`config.mk`:
```
export PLATFORM = asap7
export DESIGN_NAME = slos_gen_multi_flat
export DESIGN_NICKNAME = d
export VERILOG_FILES = /design/src/rtl/slos_gen_multi_if.sv /design/src/rtl/slos_gen_multi.sv /design/src/flat_wrapper.sv
export SDC_FILE = /design/constraint.sdc
export NUM_CORES = 1
export LEC_CHECK = 0
export ABC_AREA = 1
export BUFFER_PORTS_ARGS = -buffer_cell BUFx2_ASAP7_75t_R
export CAP_MARGIN = 20
export CORE_MARGIN = 1
export CORE_UTILIZATION = 33
export CORNER = TC
export CTS_CLUSTER_DIAMETER = 40
export DETAILED_ROUTE_END_ITERATION = 8
export HOLD_SLACK_MARGIN = 10.0
export SLEW_MARGIN = 40
export SYNTH_ARGS = -nofsm -noshare
export SYNTH_HDL_FRONTEND = slang
export SYNTH_SLANG_ARGS = --single-unit
```
`constraint.sdc`:
```
# times in ps, capacitances in fF
create_clock -name clk -period 780 [get_ports clk]
set_input_delay 39 -clock clk [delete_from_list [all_inputs] [get_ports clk]]
set_output_delay 39 -clock clk [all_outputs]
set_load 2 [all_outputs]
```
`src/rtl/slos_gen_multi_if.sv`:
```
//------------------------------------------------------------------------------
// Module      : slos_gen_multi_if
// Description : Control/status bundle for the multi-lane SLOS set generator.
// Revision    : 1.0 - initial release
//------------------------------------------------------------------------------
`timescale 1ns/1ps
`default_nettype none

interface slos_gen_multi_if #(
  parameter int LANES = 2
);
  logic             start;
  logic [15:0]      num_sets;
  logic             slos_sel;
  logic             stop;
  logic [LANES-1:0] data_out;
  logic             valid;
  logic             busy;
  logic             set_done;
  logic             done;
  logic [15:0]      set_cnt;

  modport master (
    output start, num_sets, slos_sel, stop,
    input  data_out, valid, busy, set_done, done, set_cnt
  );

  modport slave (
    input  start, num_sets, slos_sel, stop,
    output data_out, valid, busy, set_done, done, set_cnt
  );
endinterface

`default_nettype wire

```
`src/rtl/slos_gen_multi.sv`:
```
//------------------------------------------------------------------------------
// Module      : slos_gen_multi
// Description : LFSR-based SLOS1/SLOS2 set generator driving LANES serial lanes.
//               Optional macro SLOS_GEN_CNT_EN exposes the completed-set count.
// Revision    : 1.0 - initial release
//------------------------------------------------------------------------------
`timescale 1ns/1ps
`default_nettype none

module slos_gen_multi #(
  parameter int                      LANES  = 2,
  parameter int                      LFSR_W = 11,
  parameter int                      TAP    = 9,
  parameter logic [LANES*LFSR_W-1:0] SEEDS  = {11'h0a3, 11'h400}
) (
  input wire logic        clk,
  input wire logic        reset,
  slos_gen_multi_if.slave bus
);

  localparam logic [LFSR_W-1:0] C_LAST_BIT = '1;

  typedef enum logic [0:0] {
    IDLE = 1'b0,
    SEND = 1'b1
  } state_t;

  state_t           r_state;
  logic [LFSR_W-1:0] r_bit_idx;
  logic [15:0]      r_num_sets;
  logic [15:0]      r_sets;
  logic             r_sel;
  logic             r_stop;
  logic             r_last;
  logic [LANES-1:0] r_data;
  logic             r_valid;
  logic             r_set_done;
  logic             r_done;

  logic             w_advance;
  logic             w_set_end;
  logic             w_final;
  logic [LANES-1:0] w_lane_bit;

  // r_last marks the drain cycle that holds the final bit before IDLE
  assign w_advance = (r_state == SEND) && !r_last;
  assign w_set_end = (r_bit_idx == C_LAST_BIT);
  assign w_final   = w_set_end &&
                     (r_stop || bus.stop ||
                      ((r_num_sets != 16'd0) && ((r_sets + 16'd1) == r_num_sets)));

  for (genvar gi = 0; gi < LANES; gi++) begin : g_lane
    localparam logic [LFSR_W-1:0] C_SEED = SEEDS[gi*LFSR_W +: LFSR_W];
    logic [LFSR_W-1:0] r_lfsr;

    always_ff @(posedge clk or negedge reset) begin
      if (!reset) begin
        r_lfsr <= C_SEED;
      end else if (w_advance) begin
        if (w_set_end) begin
          r_lfsr <= C_SEED;
        end else begin
          r_lfsr <= {r_lfsr[LFSR_W-2:0], r_lfsr[LFSR_W-1] ^ r_lfsr[TAP-1]};
        end
      end
    end

    assign w_lane_bit[gi] = r_lfsr[0] ^ r_sel;
  end

  always_ff @(posedge clk or negedge reset) begin
    if (!reset) begin
      r_state    <= IDLE;
      r_bit_idx  <= '0;
      r_num_sets <= 16'd0;
      r_sets     <= 16'd0;
      r_sel      <= 1'b0;
      r_stop     <= 1'b0;
      r_last     <= 1'b0;
      r_data     <= '0;
      r_valid    <= 1'b0;
      r_set_done <= 1'b0;
      r_done     <= 1'b0;
    end else begin
      case (r_state)
        IDLE: begin
          r_data     <= '0;
          r_valid    <= 1'b0;
          r_set_done <= 1'b0;
          r_done     <= 1'b0;
          if (bus.start) begin
            r_state    <= SEND;
            r_bit_idx  <= '0;
            r_num_sets <= bus.num_sets;
            r_sel      <= bus.slos_sel;
            r_stop     <= bus.stop;
            r_sets     <= 16'd0;
            r_last     <= 1'b0;
          end
        end
        SEND: begin
          if (r_last) begin
            r_state    <= IDLE;
            r_last     <= 1'b0;
            r_stop     <= 1'b0;
            r_data     <= '0;
            r_valid    <= 1'b0;
            r_set_done <= 1'b0;
            r_done     <= 1'b0;
          end else begin
            r_data     <= w_lane_bit;
            r_valid    <= 1'b1;
            r_set_done <= w_set_end;
            r_done     <= w_final;
            r_bit_idx  <= r_bit_idx + 1'b1;
            if (bus.stop) begin
              r_stop <= 1'b1;
            end
            // counter wraps freely; only a nonzero num_sets compares against it
            if (w_set_end) begin
              r_sets <= r_sets + 16'd1;
              r_last <= w_final;
            end
          end
        end
        default: r_state <= IDLE;
      endcase
    end
  end

  assign bus.data_out = r_data;
  assign bus.valid    = r_valid;
  assign bus.busy     = (r_state != IDLE);
  assign bus.set_done = r_set_done;
  assign bus.done     = r_done;

`ifdef SLOS_GEN_CNT_EN
  assign bus.set_cnt = r_sets;
`else
  assign bus.set_cnt = 16'd0;
`endif

endmodule

`default_nettype wire

```
`src/flat_wrapper.sv`:
```
// flat-port wrapper written by rule: the top's interface ports become plain ports
module slos_gen_multi_flat 
#(
  parameter int                      LANES  = 2,
  parameter int                      LFSR_W = 11,
  parameter int                      TAP    = 9,
  parameter logic [LANES*LFSR_W-1:0] SEEDS  = {11'h0a3, 11'h400}
)
  (clk, reset, bus_start, bus_num_sets, bus_slos_sel, bus_stop, bus_data_out, bus_valid, bus_busy, bus_set_done, bus_done, bus_set_cnt);
  slos_gen_multi_if #(.LANES(LANES)) bus_i ();
  input wire logic clk;
  input wire logic reset;
  input wire logic [$bits(bus_i.start)-1:0] bus_start;
  input wire logic [$bits(bus_i.num_sets)-1:0] bus_num_sets;
  input wire logic [$bits(bus_i.slos_sel)-1:0] bus_slos_sel;
  input wire logic [$bits(bus_i.stop)-1:0] bus_stop;
  output wire logic [$bits(bus_i.data_out)-1:0] bus_data_out;
  output wire logic [$bits(bus_i.valid)-1:0] bus_valid;
  output wire logic [$bits(bus_i.busy)-1:0] bus_busy;
  output wire logic [$bits(bus_i.set_done)-1:0] bus_set_done;
  output wire logic [$bits(bus_i.done)-1:0] bus_done;
  output wire logic [$bits(bus_i.set_cnt)-1:0] bus_set_cnt;
  assign bus_i.start = bus_start;
  assign bus_i.num_sets = bus_num_sets;
  assign bus_i.slos_sel = bus_slos_sel;
  assign bus_i.stop = bus_stop;
  assign bus_data_out = bus_i.data_out;
  assign bus_valid = bus_i.valid;
  assign bus_busy = bus_i.busy;
  assign bus_set_done = bus_i.set_done;
  assign bus_done = bus_i.done;
  assign bus_set_cnt = bus_i.set_cnt;
  slos_gen_multi #(.LANES(LANES), .LFSR_W(LFSR_W), .TAP(TAP), .SEEDS(SEEDS)) u_core (.clk(clk), .reset(reset), .bus(bus_i));
endmodule
```
; Word-level counts from Yosys, hierarchy flattened
; Index checks and enable logic that the tools add are counted.
[totals]
ff_bits = 74
inputBits = 21
out_inout_bits = 22
word_cells = 64
[op_classes]
n_addsub = 2
n_eq_ne = 6
n_mux = 27
bitwise = 5
n_reduce_logical = 11
[op_table]
columns = op, n
row1 = $mux 16, 3
row2 = $mux 11, 4
row3 = $pmux 16 s2, 1
row4 = $pmux 11 s2, 1
row5 = $add 16x1->16 const B, 1
row6 = $eq 16x16->1, 1
row7 = $reduce_bool 16->1, 1
row8 = $pmux 1 s2, 6
row9 = $add 11x1->11 const B, 1
row10 = $eq 11x11->1 const B, 1
row11 = $mux 1, 10
row12 = $ne 2x2->1 const B, 3
row13 = $reduce_and 2->1, 3
row14 = $pmux 2 s2, 1
row15 = $xor 1x1->1, 4
row16 = $logic_and 1x1->1, 3
row17 = $ne 3x3->1 const B, 1
row18 = $reduce_and 3->1, 1
row19 = $logic_or 1x1->1, 2
row20 = $mux 2, 1
row21 = $logic_not 1->1, 1
row22 = $not 1->1, 1

; Depth between registers and ports, before layout
[logic_depth]
depth_word = 8
depth_mapped = 12

; Worst setup path before layout
; Ideal clock, no wire load.
[synth_timing]
kind = reg-to-reg
start = register u_core.r_sets[0]
end = register u_core.r_last
arrival_time_ps = 321.7
setup_slack_ps = 431.8
path_stages_with_launch = 13
period_less_slack_ps = 348.2
cell_sequence = DFFASRHQNx1 -> NOR2x2 -> NAND2x2 -> NOR2x2 -> NAND2x2 -> NOR2x2 -> INVx1 -> AOI21x1 -> NOR2x1 -> NAND2x1 -> NOR2x1 -> AOI21x1 -> OAI21x1
[synth_between]
elab_chain_cells = 8
[synth_lines]
columns = element, line_no
row1 = "start, declared", slos_gen_multi.sv:31  ; logic [15:0] r_sets;
row2 = "start signal, assigned", slos_gen_multi.sv:121  ; r_sets <= r_sets + 16'd1;
row3 = $add 16x1->16, slos_gen_multi.sv:50  ; ((r_num_sets != 16'd0) && ((r_sets + 16'd1) == r_num_sets)));
row4 = $eq 16x16->1, slos_gen_multi.sv:50
row5 = $logic_and 1x1->1, slos_gen_multi.sv:50
row6 = $logic_or 1x1->1, slos_gen_multi.sv:49  ; (r_stop || bus.stop ||
row7 = $logic_and 1x1->1, slos_gen_multi.sv:48  ; assign w_final = w_set_end &&
row8 = $mux 1, slos_gen_multi.sv:120  ; if (w_set_end) begin
row9 = $mux 1, slos_gen_multi.sv:102  ; if (r_last) begin
row10 = $pmux 1 s2, slos_gen_multi.sv:85  ; case (r_state)
row11 = "end signal, assigned", slos_gen_multi.sv:122  ; r_last <= w_final;
row12 = "end, declared", slos_gen_multi.sv:34  ; logic r_last;
; No other way between the ends.
; A chain may end at the register's enable or synchronous reset.

; Worst setup path in the final report
[layout_timing]
start = register u_core.r_state, in the netlist u_core.bus.busy
end = register u_core.g_lane[0].r_lfsr[3]
[layout_between]
elab_chain_cells = 1
[layout_lines]
columns = element, line_no
row1 = "start, declared", slos_gen_multi.sv:28  ; state_t r_state;
row2 = "start signal, assigned", slos_gen_multi.sv:73  ; r_state <= IDLE;
row3 = "start signal, assigned", slos_gen_multi.sv:92  ; r_state <= SEND;
row4 = "start signal, assigned", slos_gen_multi.sv:103  ; r_state <= IDLE;
row5 = $logic_and 1x1->1, slos_gen_multi.sv:46  ; assign w_advance = (r_state == SEND) && !r_last;
row6 = "end signal, assigned", slos_gen_multi.sv:63  ; r_lfsr <= {r_lfsr[LFSR_W-2:0], r_lfsr[LFSR_W-1] ^ r_lfsr[TAP-1]};
row7 = "end, declared", slos_gen_multi.sv:54  ; logic [LFSR_W-1:0] r_lfsr;
; No other way between the ends.

==> reports/results.md <==
* status: completed
* source-to-sink clock delay at the later pin of the worst-skew pair: 63 ps
* Internal Pwr Total: 0.258 mW
* largest vdd supply drop: 1.11 mV
* fraction of power consumed by the clock network: 0.175
* root buffer selected by CTS: BUFx4_ASAP7_75t_R
* Fmax: 1940 MHz
* Worst Setup End Kind: flip-flop
* number of standard cells after synthesis: 435
* Yosys warning total: 1
* Routed Wire Length: 1140 microns
* distinct cell type count after synthesis: 35
* drt pass-1 iters: 4
* area of the multi-input gates: 29.2 sq um
* M2 Wirelength: 446 microns
* Core Region: 185 sq um
* top cell type by total area after synthesis: DFFASRHQNx1_ASAP7_75t_R
* diodes inserted: 0
* total grt overflow: 0
* highest-delay cell along the critical path: DFFASRHQNx1_ASAP7_75t_R
* cts bufs inserted: 9
* max cap viols: 0
* combined flip-flop and latch cell area: 28.1 sq um
* WP data required: 820 ps
* number of nets with antenna violations after detailed routing: 0
* DRC violations left: 0
* last weighted congestion value of the routability-driven placer: 0.535
* combinational share of power: 0.363
* Row Count: 50
* net switching power: 0.164 mW
* Final setup viols: 0
* number of standard cells in the final layout excluding fillers: 663
* amount of wire on M4 after detailed routing: 76 microns
* Die Height: 15.8 microns
* sequence of cells on the critical path: INVx2 -> AND2x2 -> INVx1 -> NOR2x2 -> INVx5 -> OAI22x1
* gate family responsible for the most delay along the worst path: buffers and inverters
* global-route total usage across every layer: 0.0585
* relative slew slack: 0.465
* unrepaired setup endpoints after global routing: no
* Hold Crit Class: primary input to asynchronous set/reset pin
* level count of the clock H-tree: 3
* via density per instance: 6.15
* TritonCTS clock tree: built
* 1st-iter DRT viols: 74
* post-cts sizing count: 0
* final routed wire length divided by cell count: 1.71 microns
* final critical-path required period: 514 ps
* crit path kind: flip-flop to flip-flop
* most frequent cells in the layout: DFFASRHQNx1_ASAP7_75t_R, TIEHIx1_ASAP7_75t_R, INVx1_ASAP7_75t_R
* synthesized area per cell: 0.144 sq um
* global-route wire length before repair: 1850 microns
* crit path max fanout: 32
* Switching Share: 0.388
* part of the power in registers: 0.462
* fillers: 943
* largest net degree at the start of global routing: 45
* number of nets in the layout: 580
* synthesized flop and latch total: 74
* hold violation count in the final report: 0
* highest layer used for signal routing: M5
* maximum count of clock buffers along a single path: 2
* startpoint type of the worst setup path: flip-flop
* critical path's largest stage delay: 125 ps
* buffers added on ports: 26
* cell count after placement: 621
* critical path data arrival time: 554 ps
* setup_tns: 0 ps
* die area: 248 sq um
* IO Pins: 43
* via count of the first global-routing pass: 3821
* period utilization: 0.659
* total vias in the final route: 4076
* Lkg Pwr: 45.7 nW
* power density relative to cell area: 5820 nW/um^2
* count of buffering cells on the critical path with inverters included: 3
* Syn-to-layout area delta: 16.2%
* clock-pin slew of the registers on the worst-case setup and hold paths: 23 ps
* area share of the leading cell type in the synthesized netlist: 0.449
* final number of max-transition violations: 0
* fraction of final layout cells sized beyond drive strength 1: 0.199
* HPWL after detailed placement: 819 microns
* Clock Skew: 4.17 ps
* Clock Sinks: 74
* width of the chip: 15.8 microns
* M3 Wirelength: 571 microns
* ranking of synthesized cells by area: DFFASRHQNx1_ASAP7_75t_R, NAND2x1_ASAP7_75t_R, OAI21x1_ASAP7_75t_R
* Slew @ Worst Pin: 171 ps
* starting utilization of the core area: 0.337
* sequential cell area fraction in the yosys report: 0.449
* Synth Cell Area: 62.4 sq um
## cells by family (layout without fill, tap and decap cells)
group | count (synthesis) | count (layout) | synth area share
buffers and inverters | 92 | 132 | 0.0822
other | 2 | 90 | 0.00140
XOR/XNOR | 14 | 14 | 0.0362
flip-flops | 74 | 74 | 0.449
AND/OR/NAND/NOR | 148 | 148 | 0.236
AO/OA/AOI/OAI | 105 | 105 | 0.195
## final cells by class
cell class | instances | share of cell area
multi-input cells | 267 | 0.402
flip-flops and latches | 74 | 0.387
repair buffers | 55 | 0.0557
tie cells | 90 | 0.0543
well taps | 100 | 0.0402
inverters | 62 | 0.0384
clock buffers | 14 | 0.0213
clock inverters | 1 | 0.00121
## state kept, by name (all words and copies together) (netlist names)
| register | count |
|---|---|
| u_core.bus.set_done | 1 |
| u_core.g_lane.r_lfsr | 22 |
| u_core.bus.done | 1 |
| u_core.r_bit_idx | 11 |
| u_core.r_last | 1 |
| u_core.bus.valid | 1 |
| u_core.bus.data_out | 2 |
| u_core.r_num_sets | 16 |
| u_core.r_sets | 16 |
| u_core.r_stop | 1 |
| u_core.bus.busy | 1 |
| u_core.r_sel | 1 |
## synthesized netlist by cell type (all sizes together)
library cell / count
AND3: 12
NOR3: 5
DFFASRHQN: 74
NOR2: 39
BUF: 30
NAND2: 60
AO32: 10
AO21: 25
NAND3: 10
TIELO: 1
XNOR2: 6
AOI21: 13
OAI22: 17
TIEHI: 1
OA21: 2
OR4: 1
OR2: 5
AND2: 10
OR3: 6
XOR2: 8
OAI21: 32
AOI22: 6
INV: 62
## power by group through the flow
stage | clock network, mW | logic (mW) | registers [mW]
5_1_grt | 0.0789 | 0.162 | 0.198
6_report | 0.0736 | 0.153 | 0.195
3_5_place_dp | 0 | 0.151 | 0.198
2_1_floorplan | 0 | 0.138 | 0.191
4_1_cts | 0.0752 | 0.153 | 0.195
3_3_place_gp | 0 | 0.149 | 0.198
## repair_timing
item	CTS	global route
hold endpoints to repair	43	3
setup buffers	0	0
hold buffers	24	3
## path summary, 6_finish.rpt
kind	from	endpoint	slack (ps)	cells past startpoint
setup / recovery	u_core.bus.busy	u_core.g_lane[0].r_lfsr[3]	266	6
hold reg to reg	u_core.g_lane[0].r_lfsr[4]	u_core.g_lane[0].r_lfsr[5]	57	1
setup reg to reg	u_core.bus.busy	u_core.g_lane[0].r_lfsr[3]	266	6
max in group asynchronous	reset	u_core.r_bit_idx[3]	644	3
hold / removal	reset	u_core.bus.data_out[1]	13	2
min in group clk	bus_stop	u_core.r_stop	14	3
## through the flow
step | worst slack [ps] | utilization | instance area, sq um | power, mW | hold WS (ps)
2_1_floorplan | 432 | - | 66.3 | 0.329 | 12.3
3_3_place_gp | 281 | 0.372 | 68.9 | 0.347 | 59.5
3_5_place_dp | 272 | 0.372 | 68.9 | 0.349 | 59.4
4_1_cts | 271 | 0.391 | 72.3 | 0.424 | 10.1
5_1_grt | 252 | 0.392 | 72.5 | 0.439 | 10.6
6_report | 266 | 0.392 | 72.5 | 0.422 | 13.0
## routing by layer
metal / vias to the layer above / GRT usage
M2: 2290 / 0.130
M1: 1551 / -
M6: 0 / 0
M3: 194 / 0.119
M7: - / 0
M5: 0 / 0.0214
M4: 41 / 0.0156
(Power assumes the default switching activity.)
